`src/rtl/setting_display_if.sv`:
```
// Settings-menu display bus: inputs from the settings FSM, tube/LED pin outputs.
// The master side drives the setting; the slave side (the display controller) drives the pins.
interface setting_display_if #(
  parameter int VAL_W     = 8,
  parameter int NUM_TUBES = 8
);
  logic [1:0]           cur_set;
  logic [VAL_W-1:0]     value;
  logic                 blink_en;
  logic [7:0]           seg_out;
  logic [NUM_TUBES-1:0] seg_en;
  logic                 bcd_busy;
  logic [VAL_W-1:0]     led;

  modport master (output cur_set, value, blink_en, input seg_out, seg_en, bcd_busy, led);
  modport slave  (input cur_set, value, blink_en, output seg_out, seg_en, bcd_busy, led);
endinterface

```
`src/rtl/setting_display_ctrl.sv`:
```
// Multiplexed 7-segment driver: 3-char mode label plus a blinking decimal value from a
// sequential double-dabble engine. Define SETTING_LZB_EN for leading-zero blanking.
module setting_display_ctrl #(
  parameter int VAL_W      = 8,
  parameter int VAL_DIGITS = 3,
  parameter int NUM_TUBES  = 8,
  parameter int SCAN_DIV   = 50000,
  parameter int BLINK_DIV  = 25000000
) (
  input  logic              clk,
  input  logic              rst_n,
  setting_display_if.slave  bus
);
  localparam int BCD_W   = 4 * VAL_DIGITS;
  localparam int SCAN_W  = $clog2(SCAN_DIV);
  localparam int BLINK_W = $clog2(BLINK_DIV);
  localparam int IDX_W   = $clog2(NUM_TUBES);
  localparam int CNT_W   = $clog2(VAL_W + 1);

  localparam logic [SCAN_W-1:0]  SCAN_LAST  = SCAN_W'(SCAN_DIV - 1);
  localparam logic [BLINK_W-1:0] BLINK_LAST = BLINK_W'(BLINK_DIV - 1);
  localparam logic [IDX_W-1:0]   IDX_LAST   = IDX_W'(NUM_TUBES - 1);
  localparam logic [CNT_W-1:0]   SHIFT_LAST = CNT_W'(VAL_W - 1);

  typedef enum logic [1:0] {IDLE, SHIFT, DONE} bcd_state_e;

  bcd_state_e           state_q, state_d;
  logic [VAL_W-1:0]     latched_q, latched_d;
  logic [VAL_W-1:0]     bin_work_q, bin_work_d;
  logic [BCD_W-1:0]     bcd_work_q, bcd_work_d;
  logic [BCD_W-1:0]     disp_q, disp_d;
  logic [CNT_W-1:0]     shift_cnt_q, shift_cnt_d;
  logic                 busy_q, busy_d;
  logic [SCAN_W-1:0]    scan_cnt_q, scan_cnt_d;
  logic [IDX_W-1:0]     index_q, index_d;
  logic [BLINK_W-1:0]   blink_cnt_q, blink_cnt_d;
  logic                 hidden_q, hidden_d;
  logic [1:0]           cur_set_q, cur_set_d;
  logic [7:0]           seg_out_q, seg_out_d;
  logic [NUM_TUBES-1:0] seg_en_q, seg_en_d;

  logic [BCD_W+VAL_W-1:0] shifted;
  logic [VAL_DIGITS-1:0]  lz_blank;
  logic                   upper_zero;
  logic                   value_hidden;
  logic [7:0]             slot_glyph;
  logic                   slot_on;

  function automatic logic [7:0] digit_glyph(input logic [3:0] d);
    case (d)
      4'd0: return 8'hC0;  4'd1: return 8'hF9;  4'd2: return 8'hA4;  4'd3: return 8'hB0;
      4'd4: return 8'h99;  4'd5: return 8'h92;  4'd6: return 8'h82;  4'd7: return 8'hF8;
      4'd8: return 8'h80;  4'd9: return 8'h90;  default: return 8'hFF;
    endcase
  endfunction

  function automatic logic [7:0] label_glyph(input logic [1:0] sel, input int pos);
    case (sel)
      2'd0:    return (pos == 0) ? 8'hC7 : 8'h8C;                            // L P P
      2'd1:    return (pos == 0) ? 8'h92 : (pos == 1) ? 8'hF1 : 8'hA1;      // S J d
      2'd2:    return (pos == 0) ? 8'h92 : (pos == 1) ? 8'hC0 : 8'h8C;      // S 0 P
      default: return (pos == 0) ? 8'hC2 : (pos == 1) ? 8'h86 : 8'hC8;      // G E N
    endcase
  endfunction

  function automatic logic [BCD_W-1:0] dabble_adjust(input logic [BCD_W-1:0] b);
    logic [BCD_W-1:0] r;
    r = b;
    for (int i = 0; i < VAL_DIGITS; i++)
      if (r[4*i +: 4] >= 4'd5) r[4*i +: 4] = r[4*i +: 4] + 4'd3;
    return r;
  endfunction

  assign bus.led      = bus.value;
  assign bus.seg_out  = seg_out_q;
  assign bus.seg_en   = seg_en_q;
  assign bus.bcd_busy = busy_q;

  // Binary-to-BCD engine; the display register only ever takes a finished result.
  always_comb begin
    // NOTE: every signal gets a default before any branch so no latch is inferred.
    state_d     = state_q;
    latched_d   = latched_q;
    bin_work_d  = bin_work_q;
    bcd_work_d  = bcd_work_q;
    disp_d      = disp_q;
    shift_cnt_d = shift_cnt_q;
    busy_d      = busy_q;
    shifted     = {dabble_adjust(bcd_work_q), bin_work_q} << 1;
    case (state_q)
      IDLE: if (bus.value != latched_q) begin
        latched_d   = bus.value;
        bin_work_d  = bus.value;
        bcd_work_d  = '0;
        shift_cnt_d = '0;
        busy_d      = 1'b1;
        state_d     = SHIFT;
      end
      SHIFT: begin
        bcd_work_d  = shifted[BCD_W+VAL_W-1:VAL_W];
        bin_work_d  = shifted[VAL_W-1:0];
        shift_cnt_d = shift_cnt_q + 1'b1;
        if (shift_cnt_q == SHIFT_LAST) state_d = DONE;
      end
      default: begin
        disp_d  = bcd_work_q;
        busy_d  = 1'b0;
        state_d = IDLE;
      end
    endcase
  end

  always_comb begin
    lz_blank   = '0;
    upper_zero = 1'b1;
`ifdef SETTING_LZB_EN
    for (int i = VAL_DIGITS - 1; i >= 0; i--) begin
      upper_zero  = upper_zero && (disp_q[4*i +: 4] == 4'd0);
      lz_blank[i] = (i > 0) && upper_zero;
    end
`endif
  end

  // Blink phase restarts visible whenever blinking is off or the mode changes.
  always_comb begin
    cur_set_d   = bus.cur_set;
    blink_cnt_d = blink_cnt_q;
    hidden_d    = hidden_q;
    if (!bus.blink_en || (bus.cur_set != cur_set_q)) begin
      blink_cnt_d = '0;
      hidden_d    = 1'b0;
    end else if (blink_cnt_q == BLINK_LAST) begin
      blink_cnt_d = '0;
      hidden_d    = !hidden_q;
    end else begin
      blink_cnt_d = blink_cnt_q + 1'b1;
    end
  end

  assign value_hidden = bus.blink_en && hidden_q;

  always_comb begin
    slot_glyph = 8'hFF;
    slot_on    = 1'b0;
    for (int i = 0; i < VAL_DIGITS; i++)
      if (index_q == IDX_W'(i)) begin
        slot_glyph = digit_glyph(disp_q[4*i +: 4]);
        slot_on    = !value_hidden && !lz_blank[i];
      end
    for (int p = 0; p < 3; p++)
      if (index_q == IDX_W'(VAL_DIGITS + p)) begin
        slot_glyph = label_glyph(bus.cur_set, p);
        slot_on    = 1'b1;
      end
    if (index_q == IDX_LAST) begin
      slot_glyph = 8'h92;
      slot_on    = 1'b1;
    end
    if (!slot_on) slot_glyph = 8'hFF;
  end

  // Segments and enables load together on the slot boundary, so tubes never ghost.
  always_comb begin
    scan_cnt_d = scan_cnt_q + 1'b1;
    index_d    = index_q;
    seg_out_d  = seg_out_q;
    seg_en_d   = seg_en_q;
    if (scan_cnt_q == SCAN_LAST) begin
      scan_cnt_d = '0;
      index_d    = (index_q == IDX_LAST) ? '0 : index_q + 1'b1;
      seg_out_d  = slot_glyph;
      seg_en_d   = slot_on ? ~(NUM_TUBES'(1) << index_q) : '1;
    end
  end

  // NOTE: sequential state uses non-blocking assignments only, so every flop samples pre-edge values.
  always_ff @(posedge clk or negedge rst_n) begin
    if (!rst_n) begin
      state_q     <= IDLE;
      latched_q   <= '0;
      bin_work_q  <= '0;
      bcd_work_q  <= '0;
      disp_q      <= '0;
      shift_cnt_q <= '0;
      busy_q      <= 1'b0;
      scan_cnt_q  <= '0;
      index_q     <= '0;
      blink_cnt_q <= '0;
      hidden_q    <= 1'b0;
      cur_set_q   <= '0;
      seg_out_q   <= 8'hFF;
      seg_en_q    <= '1;
    end else begin
      state_q     <= state_d;
      latched_q   <= latched_d;
      bin_work_q  <= bin_work_d;
      bcd_work_q  <= bcd_work_d;
      disp_q      <= disp_d;
      shift_cnt_q <= shift_cnt_d;
      busy_q      <= busy_d;
      scan_cnt_q  <= scan_cnt_d;
      index_q     <= index_d;
      blink_cnt_q <= blink_cnt_d;
      hidden_q    <= hidden_d;
      cur_set_q   <= cur_set_d;
      seg_out_q   <= seg_out_d;
      seg_en_q    <= seg_en_d;
    end
  end
endmodule

```
`src/flat_wrapper.sv`:
```
// flat-port wrapper written by rule: the top's interface ports become plain ports
module setting_display_ctrl_flat 
#(
  parameter int VAL_W      = 8,
  parameter int VAL_DIGITS = 3,
  parameter int NUM_TUBES  = 8,
  parameter int SCAN_DIV   = 50000,
  parameter int BLINK_DIV  = 25000000
)
  (clk, rst_n, bus_cur_set, bus_value, bus_blink_en, bus_seg_out, bus_seg_en, bus_bcd_busy, bus_led);
  setting_display_if #(.VAL_W(VAL_W), .NUM_TUBES(NUM_TUBES)) bus_i ();
  input  logic clk;
  input  logic rst_n;
  input wire logic [$bits(bus_i.cur_set)-1:0] bus_cur_set;
  input wire logic [$bits(bus_i.value)-1:0] bus_value;
  input wire logic [$bits(bus_i.blink_en)-1:0] bus_blink_en;
  output wire logic [$bits(bus_i.seg_out)-1:0] bus_seg_out;
  output wire logic [$bits(bus_i.seg_en)-1:0] bus_seg_en;
  output wire logic [$bits(bus_i.bcd_busy)-1:0] bus_bcd_busy;
  output wire logic [$bits(bus_i.led)-1:0] bus_led;
  assign bus_i.cur_set = bus_cur_set;
  assign bus_i.value = bus_value;
  assign bus_i.blink_en = bus_blink_en;
  assign bus_seg_out = bus_i.seg_out;
  assign bus_seg_en = bus_i.seg_en;
  assign bus_bcd_busy = bus_i.bcd_busy;
  assign bus_led = bus_i.led;
  setting_display_ctrl #(.VAL_W(VAL_W), .VAL_DIGITS(VAL_DIGITS), .NUM_TUBES(NUM_TUBES), .SCAN_DIV(SCAN_DIV), .BLINK_DIV(BLINK_DIV)) u_core (.clk(clk), .rst_n(rst_n), .bus(bus_i));
endmodule
```
`config.mk`:
```
export PLATFORM = ihp-sg13g2
export DESIGN_NAME = setting_display_ctrl_flat
export DESIGN_NICKNAME = d
export VERILOG_FILES = /design/src/rtl/setting_display_if.sv /design/src/rtl/setting_display_ctrl.sv /design/src/flat_wrapper.sv
export SDC_FILE = /design/constraint.sdc
export NUM_CORES = 1
export LEC_CHECK = 0
export BUFFER_PORTS_ARGS = -buffer_cell sg13g2_buf_2
export CAP_MARGIN = 20
export CORE_MARGIN = 30
export CORE_UTILIZATION = 56
export CTS_BUF_LIST = sg13g2_buf_8
export CTS_CLUSTER_DIAMETER = 200
export CTS_CLUSTER_SIZE = 8
export DETAILED_ROUTE_END_ITERATION = 10
export GPL_TIMING_DRIVEN = 0
export PLACE_DENSITY = 0.9
export SLEW_MARGIN = 20
export SYNTH_ARGS = -nofsm -noshare
export SYNTH_HDL_FRONTEND = slang
export SYNTH_SLANG_ARGS = --single-unit
```
`constraint.sdc`:
```
create_clock -name clk -period 1.25 [get_ports clk]
set_input_delay 0.3125 -clock clk [delete_from_list [all_inputs] [get_ports clk]]
set_output_delay 0.3125 -clock clk [all_outputs]
set_load 0.05 [all_outputs]
```
`ihp-sg13g2_excerpts/config.mk`:
```
# From ihp-sg13g2/config.mk (excerpt)
# A value set with ?= is a default, which the design's own settings replace.
export DONT_USE_CELLS += \
sg13g2_lgcp_1 \
sg13g2_sighold \
sg13g2_slgcp_1 \
sg13g2_dfrbp_2
export IO_PLACER_V ?= Metal2
export IO_PLACER_H ?= Metal3
export CORE_MARGIN ?= 17.5
export PLACE_DENSITY ?= 0.65
export MIN_ROUTING_LAYER    ?= Metal2
export MAX_ROUTING_LAYER    ?= Metal5
```
`ihp-sg13g2_excerpts/tech.lef`:
```
# From ihp-sg13g2/lef/sg13g2_tech.lef (excerpt)
LAYER Metal2
  TYPE ROUTING ;
  DIRECTION VERTICAL ;
  PITCH 0.48 ;
  WIDTH 0.20 ;
END Metal2
LAYER Metal3
  TYPE ROUTING ;
  DIRECTION HORIZONTAL ;
  PITCH 0.42 ;
  WIDTH 0.20 ;
END Metal3
LAYER Metal4
  TYPE ROUTING ;
  DIRECTION VERTICAL ;
  PITCH 0.48 ;
  WIDTH 0.20 ;
END Metal4
LAYER Metal5
  TYPE ROUTING ;
  DIRECTION HORIZONTAL ;
  PITCH 0.42 ;
  WIDTH 0.20 ;
END Metal5
# From ihp-sg13g2/lef/sg13g2_stdcell.lef (excerpt)
SITE CoreSite
  CLASS CORE ;
  SIZE 0.48 BY 3.78 ;
END CoreSite
```
`ihp-sg13g2_excerpts/setRC.tcl`:
```
# From ihp-sg13g2/setRC.tcl (excerpt)
# kohm/um and pF/um, for estimates until the routed wires are extracted.
set_layer_rc -layer Metal2 -resistance 2.53519E-03 -capacitance 1.69121E-04
set_layer_rc -layer Metal3 -resistance 1.54329E-03 -capacitance 1.82832E-04
set_layer_rc -layer Metal4 -resistance 6.31424E-04 -capacitance 1.66454E-04
set_layer_rc -layer Metal5 -resistance 6.84051E-04 -capacitance 8.57431E-05
set_wire_rc -signal -resistance 2.07259E-03 -capacitance 1.73072E-04
set_wire_rc -clock -resistance 2.48603E-03 -capacitance 1.44812E-04
```
`ihp-sg13g2_excerpts/cells.lib`:
```
/* An excerpt, not the whole library; the values are those that the flow read. Cells: for some kinds
   of gate, the type with the most instances after synthesis (run 1). Some cells of the worst setup
   path after layout (run 1) are included. Delay tables are given for some arcs of that path, cut to
   the rows and columns near its slews and loads. Where several tables fit an arc's edges, the
   slowest sets its delay; tables that set no delay on this path are left out. Other cells,
   attributes and tables are omitted. */
/* ihp-sg13g2/lib/sg13g2_stdcell_typ_1p20V_25C.lib */
library (sg13g2_stdcell_typ_1p20V_25C) {
  delay_model : table_lookup;
  capacitive_load_unit (1,pf);
  leakage_power_unit : "1pW";
  time_unit : "1ns";
  voltage_unit : "1V";
  nom_temperature : 25;
  nom_voltage : 1.2;
  operating_conditions (sg13g2_stdcell_typ_1p20V_25C) {
    process : 1;
    temperature : 25;
    voltage : 1.2;
  }
  lu_table_template (TIMING_DELAY_7x7ds1) {
    variable_1 : input_net_transition;
    variable_2 : total_output_net_capacitance;
  }
  cell (sg13g2_a21o_1) {
    area : 12.7008;
    pin (X) {
      direction : "output";
      function : "((A1*A2)+B1)";
      max_capacitance : 0.3;
      timing () {
        related_pin : "A2";
        timing_sense : positive_unate;
        timing_type : combinational;
        when : "!B1";
        cell_rise (TIMING_DELAY_7x7ds1) {
          index_1 ("0.0186, 0.0966, 0.174");
          index_2 ("0.001, 0.0234");
          values ( \
            "0.0846909, 0.155278", \
            "0.117911, 0.188922", \
            "0.142171, 0.214277" \
          );
        }
      }
    }
    pin (A1) {
      direction : "input";
      capacitance : 0.00271758;
    }
    pin (A2) {
      direction : "input";
      capacitance : 0.00280734;
    }
    pin (B1) {
      direction : "input";
      capacitance : 0.00263163;
    }
  }
  cell (sg13g2_buf_1) {
    area : 7.2576;
    pin (X) {
      direction : "output";
      function : "A";
      max_capacitance : 0.3;
      timing () {
        related_pin : "A";
        timing_sense : positive_unate;
        timing_type : combinational;
        cell_fall (TIMING_DELAY_7x7ds1) {
          index_1 ("0.0186, 0.0966, 0.174");
          index_2 ("0.001, 0.0234, 0.039");
          values ( \
            "0.0526983, 0.107891, 0.142774", \
            "0.0854813, 0.142136, 0.177085", \
            "0.105421, 0.163464, 0.198522" \
          );
        }
      }
    }
    pin (A) {
      direction : "input";
      capacitance : 0.00226339;
    }
  }
  cell (sg13g2_dfrbpq_1) {
    area : 48.9888;
    cell_leakage_power : 510.516;
    pin (Q) {
      direction : "output";
      function : "IQ";
      max_capacitance : 0.3;
    }
    pin (CLK) {
      direction : "input";
      capacitance : 0.00276968;
    }
    pin (D) {
      direction : "input";
      capacitance : 0.00141962;
    }
    pin (RESET_B) {
      direction : "input";
      capacitance : 0.00508666;
    }
    ff (IQ,IQN) {
      clear : "RESET_B'";
      clocked_on : "CLK";
      next_state : "D";
    }
  }
  cell (sg13g2_dfrbpq_2) {
    area : 50.8032;
    pin (Q) {
      direction : "output";
      function : "IQ";
      max_capacitance : 0.6;
      timing () {
        related_pin : "CLK";
        timing_sense : non_unate;
        timing_type : rising_edge;
        cell_rise (TIMING_DELAY_7x7ds1) {
          index_1 ("0.0186, 0.0966");
          index_2 ("0.001, 0.0468");
          values ( \
            "0.167479, 0.239245", \
            "0.205028, 0.276785" \
          );
        }
      }
    }
    pin (CLK) {
      direction : "input";
      capacitance : 0.00277906;
    }
    pin (D) {
      direction : "input";
      capacitance : 0.00142328;
    }
    pin (RESET_B) {
      direction : "input";
      capacitance : 0.00513072;
    }
    ff (IQ,IQN) {
      clear : "RESET_B'";
      clocked_on : "CLK";
      next_state : "D";
    }
  }
  cell (sg13g2_nand2_1) {
    area : 7.2576;
    cell_leakage_power : 81.2456;
    pin (Y) {
      direction : "output";
      function : "!(A*B)";
      max_capacitance : 0.3;
    }
    pin (A) {
      direction : "input";
      capacitance : 0.00288593;
    }
    pin (B) {
      direction : "input";
      capacitance : 0.00297812;
    }
  }
  cell (sg13g2_nand4_1) {
    area : 10.8864;
    pin (Y) {
      direction : "output";
      function : "!(A*B*C*D)";
      max_capacitance : 0.3;
      timing () {
        related_pin : "D";
        timing_sense : negative_unate;
        timing_type : combinational;
        cell_fall (TIMING_DELAY_7x7ds1) {
          index_1 ("0.0966, 0.174");
          index_2 ("0.001, 0.0234, 0.039");
          values ( \
            "0.108794, 0.289985, 0.412895", \
            "0.1265, 0.313436, 0.436884" \
          );
        }
      }
    }
    pin (A) {
      direction : "input";
      capacitance : 0.00287103;
    }
    pin (B) {
      direction : "input";
      capacitance : 0.00301034;
    }
    pin (C) {
      direction : "input";
      capacitance : 0.00302907;
    }
    pin (D) {
      direction : "input";
      capacitance : 0.00299934;
    }
  }
  cell (sg13g2_nor2_1) {
    area : 7.2576;
    cell_leakage_power : 82.9235;
    pin (Y) {
      direction : "output";
      function : "!(A+B)";
      max_capacitance : 0.3;
    }
    pin (A) {
      direction : "input";
      capacitance : 0.00304068;
    }
    pin (B) {
      direction : "input";
      capacitance : 0.00291906;
    }
  }
  cell (sg13g2_nor3_2) {
    area : 16.3296;
    pin (Y) {
      direction : "output";
      function : "!(A+B+C)";
      max_capacitance : 0.6;
      timing () {
        related_pin : "B";
        timing_sense : negative_unate;
        timing_type : combinational;
        cell_rise (TIMING_DELAY_7x7ds1) {
          index_1 ("0.0186, 0.0966");
          index_2 ("0.001, 0.0468");
          values ( \
            "0.0646975, 0.269395", \
            "0.0892436, 0.298488" \
          );
        }
      }
    }
    pin (A) {
      direction : "input";
      capacitance : 0.00575969;
    }
    pin (B) {
      direction : "input";
      capacitance : 0.0057518;
    }
    pin (C) {
      direction : "input";
      capacitance : 0.00557185;
    }
  }
  cell (sg13g2_o21ai_1) {
    area : 9.072;
    cell_leakage_power : 126.64;
    pin (Y) {
      direction : "output";
      function : "!((A1+A2)*B1)";
      max_capacitance : 0.3;
    }
    pin (A1) {
      direction : "input";
      capacitance : 0.00337155;
    }
    pin (A2) {
      direction : "input";
      capacitance : 0.0033406;
    }
    pin (B1) {
      direction : "input";
      capacitance : 0.00320963;
    }
  }
  cell (sg13g2_xnor2_1) {
    area : 14.5152;
    cell_leakage_power : 194.767;
    pin (Y) {
      direction : "output";
      function : "!(A^B)";
      max_capacitance : 0.3;
      timing () {
        related_pin : "B";
        timing_sense : non_unate;
        timing_type : combinational;
        cell_rise (TIMING_DELAY_7x7ds1) {
          index_1 ("0.0186, 0.0966");
          index_2 ("0.001, 0.0234");
          values ( \
            "0.04714, 0.18021", \
            "0.0754391, 0.216223" \
          );
        }
      }
    }
    pin (A) {
      direction : "input";
      capacitance : 0.00562179;
    }
    pin (B) {
      direction : "input";
      capacitance : 0.00508831;
    }
  }
}
```
After elaboration in Yosys (flattened, before gate mapping)
Memory sizes are Yosys's and may differ from the RTL's. Index checks and enable logic that the tools add are counted. Widths: inputs -> output; s select.

Register bits: 110. Latch bits: 0. Memory bits (writable): 0. ROM bits: 336. Input bits: 13. Output and inout bits: 25. Logic and storage cells: 102. Memories: 3.

Memory list: (no name shown) (words 16, bits a word 7, read ports 1, clocked after Yosys merged registers in 0, write ports 0, RTL line setting_display_ctrl.sv:50) `case (d)`; (no name shown) (words 16, bits a word 7, read ports 1, clocked after Yosys merged registers in 0, write ports 0, RTL line setting_display_ctrl.sv:50); (no name shown) (words 16, bits a word 7, read ports 1, clocked after Yosys merged registers in 0, write ports 0, RTL line setting_display_ctrl.sv:50).

Add/subtract/negate cells: 7. Multipliers: 0. Divide/modulo/power cells: 0. Magnitude comparators: 3. Equal/unequal tests: 16. Shift operators: 1. Multiplexer cells: 39. Bitwise gates (word level): 2. Reduce and logical (&&, ||, !) cells: 17.

Operators by type and width (count): $mux 8 (10); $mux 25 (2); $pmux 7 s2 (2); $add 25x1->25 const B (1); $eq 25x25->1 const B (1); $pmux 12 s2 (1); $pmux 7 s3 (1); $add 16x1->16 const B (1); $eq 16x16->1 const B (1); $mux 16 (1); $pmux 8 s2 (1); $ge 4x3->1 const B (3); $mux 12 (1); $mux 4 (3); $mux 1 (10); $eq 3x3->1 const B (3); $add 4x2->4 const B (2); $ne 8x8->1 (1); $not 8->8 (1); $pmux 4 s2 (1); $reduce_and 2->1 (4); $shl 1x3->8 const A (1); $eq 3x2->1 const B (2); $mux 3 (2); 20 further kinds (29).

Depth between registers and ports, before layout
Gate-level depths: netlist (run 1).

Depth in word-level cells: 10. Gate-level depth with buffers: 8. Gate-level depth less buffers: 5.

Worst setup path before layout (run 1)
OpenSTA, ideal clock, no wires.

Path type: input-to-reg. Start point: in bus_value[0]. End point: reg u_core.latched_q[1]. Library setup time: 0.122 ns. Arrival time: 1.078 ns. Data required time: 1.128 ns. Path slack: 0.050 ns. Stages on the path: 5. Buffers on the path: 1. Path through: xnor2_1 -> nand4_1 -> o21ai_1 -> buf_8 -> mux2_1.

Longest elaborated chain between the ends: 2.

RTL lines: start, declared (RTL line flat_wrapper.sv:15) `input wire logic [$bits(bus_i.value)-1:0] bus_value;`; $ne 8x8->1 (RTL line setting_display_ctrl.sv:91) `IDLE: if (bus.value != latched_q) begin`; $reduce_and 2->1 (no line); end signal, assigned (RTL line setting_display_ctrl.sv:195) `latched_q <= latched_d;`; end, declared (RTL line setting_display_ctrl.sv:28) `logic [VAL_W-1:0] latched_q, latched_d;`.

No other way between the ends. A chain may end at the register's enable or synchronous reset.

Worst setup path after layout (run 1)
Start point: reg u_core.latched_q[5]. End point: reg u_core.bcd_work_q[5].

Longest elaborated chain between the ends: 3.

RTL lines: $ne 8x8->1 (RTL line setting_display_ctrl.sv:91); $ne 2x1->1 (no line); $reduce_and 2->1 (no line); end signal, assigned (RTL line setting_display_ctrl.sv:197) `bcd_work_q <= bcd_work_d;`; end, declared (RTL line setting_display_ctrl.sv:30) `logic [BCD_W-1:0] bcd_work_q, bcd_work_d;`.

No other way between the ends.

Cells and area after synthesis (run 1), for the excerpt's cell types
Cells by type: dfrbpq_1 (count 108, area of all instances 5290.8 µm²); o21ai_1 (count 54, area of all instances 489.9 µm²); nand2_1 (count 51, area of all instances 370.1 µm²); xnor2_1 (count 48, area of all instances 696.7 µm²); nor2_1 (count 47, area of all instances 341.1 µm²); buf_1 (count 39, area of all instances 283.0 µm²); a21o_1 (count 13, area of all instances 165.1 µm²); nand4_1 (count 12, area of all instances 130.6 µm²); nor3_2 (count 1, area of all instances 16.3 µm²); types not in the excerpt (26) (count 272, area of all instances 3028.2 µm²); all cells (count 645, area of all instances 10811.9 µm²).

Cell delays on the worst setup path of the routed design (run 1)
Extracted parasitics: loads include the wires, and delays are computed at the effective capacitance, not at the whole load.

Path type: reg-to-reg. Launch clock arrival: 0.2253 ns.

Arcs: dfrbpq_2 (pins CLK->Q, edge in and out rise->rise, wire delay to the input 0.0000 ns, slew at the input 0.0323 ns, load capacitance 0.0133 pF, cell delay 0.1933 ns, arrival at the output 0.4186 ns); xnor2_1 (pins B->Y, edge in and out rise->rise, wire delay to the input 0.0001 ns, slew at the input 0.0405 ns, load capacitance 0.0132 pF, cell delay 0.1286 ns, arrival at the output 0.5473 ns); nand4_1 (pins D->Y, edge in and out rise->fall, wire delay to the input 0.0002 ns, slew at the input 0.1350 ns, load capacitance 0.0072 pF, cell delay 0.1681 ns, arrival at the output 0.7157 ns); buf_1 (pins A->X, edge in and out fall->fall, wire delay to the input 0.0000 ns, slew at the input 0.1267 ns, load capacitance 0.0068 pF, cell delay 0.1080 ns, arrival at the output 0.8237 ns); nor3_2 (pins B->Y, edge in and out fall->rise, wire delay to the input 0.0001 ns, slew at the input 0.0333 ns, load capacitance 0.0217 pF, cell delay 0.1620 ns, arrival at the output 0.9858 ns); or2_1 (pins B->X, edge in and out rise->rise, wire delay to the input 0.0003 ns, slew at the input 0.1653 ns, load capacitance 0.0092 pF, cell delay 0.1299 ns, arrival at the output 1.1159 ns); buf_4 (pins A->X, edge in and out rise->rise, wire delay to the input 0.0001 ns, slew at the input 0.0498 ns, load capacitance 0.0432 pF, cell delay 0.1220 ns, arrival at the output 1.2380 ns); a21o_1 (pins A2->X, edge in and out rise->rise, wire delay to the input 0.0002 ns, slew at the input 0.0584 ns, load capacitance 0.0047 pF, cell delay 0.1132 ns, arrival at the output 1.3514 ns).

Arrival time: 1.3515 ns. Data required time: 1.3569 ns. Path slack: 0.0054 ns.

==> impl_metrics.tcl, run 1 <==
set metrics [dict create \
    htree_levels 4 \
    antenna_found_initial 0 \
    antenna_cells 0 \
    drc_errors 0 \
    cts.hold.buffers_added 0 \
    crit_path_start_kind "flop" \
    rows 36 \
    cts.clk_slew.worst_paths_ps 30 \
    timing.fmax_mhz 803 \
    outcome "finished, violations left" \
    dieArea_sq_um 39600 \
    skew_ps 6.05 \
    fin_util 0.665 \
    syn_inst 645 \
    placedCellCount 727 \
    slowest_delay_ps 190 \
    worst_pin_slew_ps 254 \
    grt_max_degree 17 \
    ir_worst_vdd_uv 9400 \
    numPortBuffers 35 \
    total_power_mw 10.3 \
    gp_congestion 0.508 \
    synth_cell_types 35 \
    dpl.hpwl_mm 15.0 \
    required_ps 1360 \
    cp_num_buf_inv 2 \
    taps 0 \
    drt_first_pass_iters 4 \
    initial_core_util 0.575 \
    finalCritPeriodShare 0.996 \
    timing.final.crit_period_ps 1240 \
    yosysWarnings 1 \
    tns_ps 0 \
    setup_violations 0 \
    wl_mm 20.7 \
    cts_tree "built" \
    crit_family "simple AND/OR/NAND/NOR gates" \
    drv_fanout 1 \
    synth_top_area_frac 0.489 \
    core_area_sq_um 18800 \
    power_leakage_nw 489 \
    worstSetupPathType "reg -> reg" \
    p_per_area_nw_per_um2 826 \
    synth_commonest_cells "108 x dfrbpq_1, 54 x o21ai_1, 51 x nand2_1" \
    die_h_microns 199 \
    avgSynthCellArea_sq_um 16.8 \
    slew_headroom 0.899 \
    cts_max_path_buffers 2 \
    post-synth-top-count-cell "dfrbpq_1" \
    crit_path_max_fanout 7 \
    area_growth_pct 15.7 \
    yosysTopAreaCell "dfrbpq_1" \
    synth-seq-cells 108 \
    track_usage 0.0669 \
    hp-class "in -> reg" \
    grt_pass1_vias 4913 \
    top_layer_used "Metal5" \
    yosysSeqAreaShare 0.489 \
    grt-ovfl-total 0 \
    rsz0062_at_grt "yes" \
    cts.sinks 108 \
    wire_per_inst_microns 26.2 \
    cts_buffers 17 \
    metal3_wirelength_mm 7.94 \
    final_hold_viol_count 0 \
    fin_cells 788 \
    nets 799 \
    root_buffer "buf_8" \
    ys.flop_type "dfrbpq_1" \
    path_cells "xnor2_1 -> nand4_1 -> buf_1 -> nor3_2 -> or2_1 -> buf_4 -> a21o_1" \
    worstSetupEndpointType "flop" \
    postRouteAntennaNets 0 \
    grt_pass1_wl_mm 31.5 \
    ioPinCount 38 \
    num_vias 5244 \
    drv_cap 0 \
    violations "max-fanout violations" \
    critical_path_arrival_ps 1350 \
    slew_violations 0 \
    layout-drive-gt1-share 0.185 \
    wl_metal4_mm 1.90 \
    routed_via_density 6.65 \
    insertion_delay_ps 230 \
    cpMaxStageDelayCell "dfrbpq_2" \
    synthesis.area_sq_um 10800 \
    die_w_microns 199 \
    holdWs_ps 178 \
    metal2Wirelength_mm 10.8 \
    first_iter_violations 397 \
    synthTopCellsByArea "dfrbpq_1 49%, xnor2_1 6.4%, mux2_1 5.2%" \
]
worst paths after layout:
check	cells after the start	to	slack [ps]	start
worst max-delay path	7	u_core.bcd_work_q[5]	5	u_core.latched_q[5]
worst min-delay path	1	u_core.cur_set_q[1]	180	bus_cur_set[1]
min in group asynchronous	3	u_core.bcd_work_q[8]	560	rst_n
max in group asynchronous	5	u_core.scan_cnt_q[11]	110	rst_n
worst min register to register	1	u_core.scan_cnt_q[0]	270	u_core.scan_cnt_q[0]
worst max register to register	7	u_core.bcd_work_q[5]	5	u_core.latched_q[5]
cells by family after synthesis:
family / share of synthesized area
AO/OA/AOI/OAI: 0.0956
XOR/XNOR: 0.0765
buffers and inverters: 0.0740
flip-flops: 0.489
multiplexers: 0.0520
other: 0.000671
AND/OR/NAND/NOR: 0.212
power breakdown:
group,switching [mW],internal (mW)
clock,0.805,1.00
combinational,1.46,1.28
sequential,0.258,5.54
registers in the layout (all words and copies together), names as in the netlist:
| signal | count |
|---|---|
| u_core.bus.bcd_busy | 1 |
| u_core.bus.seg_en | 7 |
| u_core.bcd_work_q | 12 |
| u_core.hidden_q | 1 |
| u_core.cur_set_q | 2 |
| u_core.bin_work_q | 8 |
| u_core.latched_q | 8 |
| u_core.blink_cnt_q | 25 |
| u_core.bus.seg_out | 7 |
| u_core.shift_cnt_q | 4 |
| u_core.state_q | 2 |
| u_core.disp_q | 12 |
| u_core.scan_cnt_q | 16 |
| u_core.index_q | 3 |
worst reg2reg max path: cells and delay by family, from the launching register on:
| family | cells | stage delay [ps] |
|---|---|---|
| AOI/OAI and AO/OA | 1 | 110 |
| buffers and inverters | 2 | 230 |
| xor gates and xnor gates | 1 | 130 |
| and+or+nand+nor | 3 | 460 |
| DFF | 1 | 190 |
layout by cell type, fill, tap and decap left out, types with 14 or more instances in the layout:
master,Yosys,final
nand3_1,26,26
o21ai_1,54,54
dfrbpq_1,108,85
xnor2_1,48,48
buf_1,39,103
nand2_1,51,49
inv_1,36,40
dfrbpq_2,0,23
a21oi_1,25,24
mux2_1,31,31
nor2_1,47,45
buf_8,4,27
buf_2,12,57
nor3_1,19,17
or2_1,14,14
stage by stage:
stage               cell area, sq um  setup WS (ps)
finish                         12500           5.40
global route                   12500          -42.8
CTS                            12100          -41.7
detailed placement             11500           -401
global placement               11100           -579
floorplan                      10800           49.9
routing by layer:
layer / GRT usage / vias up
Metal3: 0.0928 / 315
Metal1: - / 2536
Metal2: 0.179 / 2391
Metal5: 0 / -
Metal4: 0.00615 / 2
area by class of cell:
cell class	instances	area, sq um
Fill cell	833	6310
Sequential cell	108	5330
Multi-Input combinational cell	439	4800
Timing Repair Buffer	124	1180
Buffer	58	561
Clock buffer	17	401
Inverter	36	196
Clock inverter	4	21.8
Tie cell	2	14.5
what timing repair did:
| item | 4_1_cts | 5_1_grt |
|---|---|---|
| resized for setup | 30 | 50 |
| endpoints found under the setup margin | 39 | 61 |
| pin swaps | 11 | 31 |
| setup buffers | 14 | 30 |
Note: power is estimated with default switching activity, not from simulation.
==> run 2: changes to the inputs <==
- CORE_UTILIZATION: 56 -> 44
- PLACE_DENSITY: 0.9 -> 0.67
==> impl_metrics.tcl, run 2 (synthesis results as in run 1) <==
set metrics [dict create \
    total_power_mw 10.2 \
    first_iter_violations 290 \
    fillers 1405 \
    gp_congestion 0.508 \
    dpl_cell_area_sq_um 11500 \
    wire_per_inst_microns 24.6 \
    clockPowerShare 0.177 \
    power_leakage_nw 805 \
    worstSetupPathType "reg -> reg" \
    skew_ps 4.33 \
    final_hold_viol_count 0 \
    ir_worst_vdd_uv 14200 \
    setup_ws_ps 11.3 \
    routed_via_density 6.18 \
    seqPwrFrac 0.564 \
    p_per_area_nw_per_um2 824 \
    slew_headroom 0.905 \
    die_h_microns 217 \
    crit_path_start_kind "flop" \
    die_w_microns 217 \
    cts.clk_slew.worst_paths_ps 30 \
    antenna_cells 0 \
    cts_max_path_buffers 2 \
    placedCellCount 725 \
    regArea_sq_um 5320 \
    drt_first_pass_iters 5 \
    dieArea_sq_um 47000 \
    critical_path_arrival_ps 1330 \
    multi_input_area_sq_um 4810 \
    timing.final.crit_period_ps 1240 \
    cts_tree "built" \
    htree_levels 4 \
    numPortBuffers 35 \
    violations "max-fanout violations" \
    design_area_sq_um 12400 \
    required_ps 1350 \
    num_vias 4800 \
    postRouteAntennaNets 0 \
    place_ws_ps -405 \
    cts_buffers 17 \
    p_int_mw 7.80 \
    crit_path_max_fanout 7 \
    worst_pin_slew_ps 238 \
    layout-drive-gt1-share 0.180 \
    outcome "finished, violations left" \
    power_switching_mw 2.43 \
    drv_fanout 1 \
    fin_util 0.512 \
    finalCritPeriodShare 0.991 \
    cts.hold.buffers_added 0 \
    rows 41 \
    switching_share 0.237 \
    hp-class "in -> reg" \
    grt_pass1_wl_mm 30.8 \
    track_usage 0.0547 \
    antenna_found_initial 0 \
    rsz0062_at_grt "yes" \
    initial_core_util 0.446 \
    root_buffer "buf_8" \
    nets 788 \
    largest_register_ffs 25 \
    wl_mm 19.2 \
    final_cell_mix "92 x buf_1, 92 x dfrbpq_1, 58 x buf_2" \
    timing.fmax_mhz 807 \
    grt_max_degree 17 \
    cts.sinks 108 \
    worstSetupEndpointType "flop" \
    dpl.hpwl_mm 14.5 \
    core_area_sq_um 24300 \
    grt_pass1_vias 4897 \
    tns_ps 0 \
    slew_violations 0 \
    insertion_delay_ps 230 \
    fin_cells 777 \
    reg_top3 "u_core.blink_cnt_q (25), u_core.scan_cnt_q (16)" \
    largest_register "u_core.blink_cnt_q" \
    grt-ovfl-total 0 \
    area_growth_pct 14.9 \
    holdWs_ps 174 \
    taps 0 \
    setup_violations 0 \
    comb_power_share 0.259 \
    drc_errors 0 \
    ioPinCount 38 \
    drv_cap 0 \
]
-- run 2: changes by cell type in the layout (fill, tap and decap cells not counted), sizes merged --
cell,before,now
buf,199,188
-- run 2: metal layers --
layer | wire length [microns] | up-vias | GRT usage
Metal5 | 18 | - | 0
Metal4 | 826 | 2 | 0.00375
Metal3 | 8060 | 142 | 0.0828
Metal2 | 10200 | 2136 | 0.139
Metal1 | - | 2520 | -
-- run 2: path summary, 6_finish.rpt --
kind | from | endpoint | slack [ps] | depth (start not counted)
max in group asynchronous | rst_n | u_core.bcd_work_q[3] | 210 | 4
hold / removal | bus_cur_set[1] | u_core.cur_set_q[1] | 170 | 1
setup reg to reg | u_core.scan_cnt_q[8] | u_core.bus.seg_out[5] | 10 | 8
setup / recovery | u_core.scan_cnt_q[8] | u_core.bus.seg_out[5] | 10 | 8
hold reg to reg | u_core.shift_cnt_q[3] | u_core.state_q[1] | 280 | 1
min in group asynchronous | rst_n | u_core.bin_work_q[7] | 450 | 2
-- run 2: critical path, cell delays in order, from the launching register on --
cell      delay, ps
dfrbpq_2        190
and2_2          120
and4_1          190
nand3_1          90
buf_2           110
buf_8            80
buf_16           70
nand3b_1        130
o21ai_1         120
-- run 2: what timing repair did --
| item | 4_1_cts | 5_1_grt |
|---|---|---|
| setup endpoints to repair | 36 | 49 |
| pin swaps | 14 | 25 |
| setup buffers | 21 | 14 |
| gates resized for setup | 34 | 34 |
| cloned | 0 | 0 |
-- run 2: power groups by stage --
stage / combinational, mW / clock (mW) / sequential [mW]
after detailed placement: 2.50 / 0 / 5.81
after CTS: 2.57 / 1.87 / 5.77
after global routing: 2.93 / 1.98 / 5.82
final: 2.65 / 1.81 / 5.77
after global placement: 2.31 / 0 / 5.80
after floorplan: 1.88 / 0 / 5.77
-- run 2: area by class of cell --
class | instances | share of cell area
flip-flops and latches | 108 | 0.428
multi-input cells | 439 | 0.387
repair buffers | 111 | 0.0831
plain buffers | 60 | 0.0501
clock buffers | 17 | 0.0323
inverters | 36 | 0.0158
clock inverters | 4 | 0.00175
tie cells | 2 | 0.00117
==> run 3: changes to the inputs <==
- CTS_BUF_LIST: sg13g2_buf_8 -> sg13g2_buf_4
==> impl_metrics.tcl, run 3 (synthesis results as in run 1) <==
set metrics [dict create \
    die_w_microns 217 \
    core_area_sq_um 24300 \
    cts_buffers 17 \
    worstSetupEndpointType "flop" \
    taps 0 \
    fillers 1408 \
    grt_pass1_vias 4952 \
    fin_cells 791 \
    final_cell_mix "105 x buf_1, 89 x dfrbpq_1, 58 x buf_2" \
    largest_register "u_core.blink_cnt_q" \
    cts_max_path_buffers 2 \
    area_growth_pct 14.6 \
    largest_register_ffs 25 \
    track_usage 0.0553 \
    tns_ps -89.9 \
    postRouteAntennaNets 0 \
    first_iter_violations 298 \
    crit_path_max_fanout 3 \
    cts.clk_slew.worst_paths_ps 60 \
    crit_path_frequent_cell "buf_1" \
    slew_headroom 0.905 \
    cts.hold.buffers_added 0 \
    layout-drive-gt1-share 0.183 \
    p_int_mw 7.32 \
    drv_cap 0 \
    place_ws_ps -405 \
    setup_ws_ps -15.3 \
    dpl.hpwl_mm 14.5 \
    dieArea_sq_um 47000 \
    grt-ovfl-total 0 \
    cts.sinks 108 \
    wire_per_inst_microns 24.5 \
    worstSetupPathType "reg -> reg" \
    regArea_sq_um 5330 \
    gp_congestion 0.508 \
    clockPowerShare 0.127 \
    slowest_delay_ps 200 \
    finalCritPeriodShare 1.01 \
    drc_errors 0 \
    final_hold_viol_count 0 \
    rsz0062_at_grt "yes" \
    timing.final.crit_period_ps 1270 \
    rows 41 \
    hp-class "in -> reg" \
    cts_tree "built" \
    die_h_microns 217 \
    antenna_cells 0 \
    cp_num_buf_inv 4 \
    initial_core_util 0.446 \
    cpMaxStageDelayCell "dfrbpq_2" \
    worst_pin_slew_ps 237 \
    setup_violations 9 \
    crit_path_start_kind "flop" \
    slew_violations 0 \
    comb_power_share 0.279 \
    nets 802 \
    antenna_found_initial 0 \
    reg_top3 "u_core.blink_cnt_q (25), u_core.scan_cnt_q (16)" \
    root_buffer "buf_4" \
    numPortBuffers 35 \
    startpoint "u_core.blink_cnt_q[12]" \
    final_common_cell "buf_1" \
    critical_path_arrival_ps 1470 \
    crit_family "simple AND/OR/NAND/NOR gates" \
    p_per_area_nw_per_um2 783 \
    power_leakage_nw 803 \
    path_cells "nand4_1 -> buf_1 -> or4_1 -> nor4_2 -> or2_1 -> buf_8 -> buf_16 -> buf_1 -> nor2_2" \
    hold_start "bus_cur_set[1]" \
    routed_via_density 6.17 \
    seqPwrFrac 0.593 \
    required_ps 1450 \
    drt_first_pass_iters 5 \
    violations "max-fanout violations, negative setup slack" \
    ir_worst_vdd_uv 9560 \
    multi_input_area_sq_um 4810 \
    wl_mm 19.3 \
    insertion_delay_ps 310 \
    grt_pass1_wl_mm 31.1 \
    skew_ps 6.56 \
    num_vias 4881 \
    power_switching_mw 2.38 \
    switching_share 0.245 \
    ioPinCount 38 \
    outcome "finished, violations left" \
    grt_max_degree 17 \
    timing.fmax_mhz 790 \
    placedCellCount 725 \
    rr_startpoint "u_core.blink_cnt_q[12]" \
    drv_fanout 1 \
    htree_levels 4 \
]
==> run 3: cell count changes in the layout (fill, tap and decap cells not counted) <==
cell | before | now
nor2_2 | 12 | 13
buf_1 | 92 | 105
nor2_1 | 45 | 44
dfrbpq_2 | 16 | 19
buf_4 | 11 | 28
dfrbpq_1 | 92 | 89
buf_8 | 24 | 8
==> run 3: routing by layer <==
layer,up-vias,routed length [microns],global-route usage
Metal5,-,36,0
Metal4,4,742,0.00375
Metal2,2207,10400,0.140
Metal3,129,8140,0.0834
Metal1,2541,-,-
==> run 3: cell type report <==
type / instances / area share
Buffer: 60 / 0.0502
Clock buffer: 17 / 0.0199
Clock inverter: 4 / 0.00176
Inverter: 36 / 0.0158
Multi-Input combinational cell: 439 / 0.388
Sequential cell: 108 / 0.430
Tie cell: 2 / 0.00117
Timing Repair Buffer: 125 / 0.0928
==> run 3: what timing repair did <==
action	4_1_cts	5_1_grt
setup buffers	30	23
pin swaps	14	30
resized for setup	39	36
endpoints found under the setup margin	36	51
==> run 3: worst reg2reg max path: stages, from the launching register on <==
cell and delay (ps):
dfrbpq_2 200, nand4_1 160, buf_1 110, or4_1 170, nor4_2 150, or2_1 130, buf_8 80, buf_16 70
buf_1 70, nor2_2 30
==> run 3: power groups by stage <==
stage / combinational, mW / sequential [mW] / clock (mW)
detailed placement: 2.50 / 5.81 / 0
floorplan: 1.88 / 5.77 / 0
global placement: 2.31 / 5.80 / 0
finish: 2.71 / 5.76 / 1.23
CTS: 2.58 / 5.74 / 1.28
global route: 2.99 / 5.79 / 1.39
==> run 3: final timing paths <==
check	slack, ps	cells past startpoint	to
max in group asynchronous	280	4	u_core.bcd_work_q[3]
hold / removal	100	1	u_core.cur_set_q[1]
min in group asynchronous	370	2	u_core.bin_work_q[7]
setup reg to reg	-20	9	u_core.blink_cnt_q[11]
hold reg to reg	290	1	u_core.state_q[1]
setup / recovery	-20	9	u_core.blink_cnt_q[11]
==> run 3: stage by stage <==
| step | power, mW | utilization | area (sq um) | hold WS [ps] |
|---|---|---|---|---|
| floorplan | 7.64 | - | 10800 | 259 |
| global placement | 8.11 | 0.459 | 11100 | 270 |
| detailed placement | 8.31 | 0.472 | 11500 | 278 |
| CTS | 9.61 | 0.499 | 12100 | 70.7 |
| global route | 10.2 | 0.511 | 12400 | 46.3 |
| finish | 9.70 | 0.511 | 12400 | 96.5 |
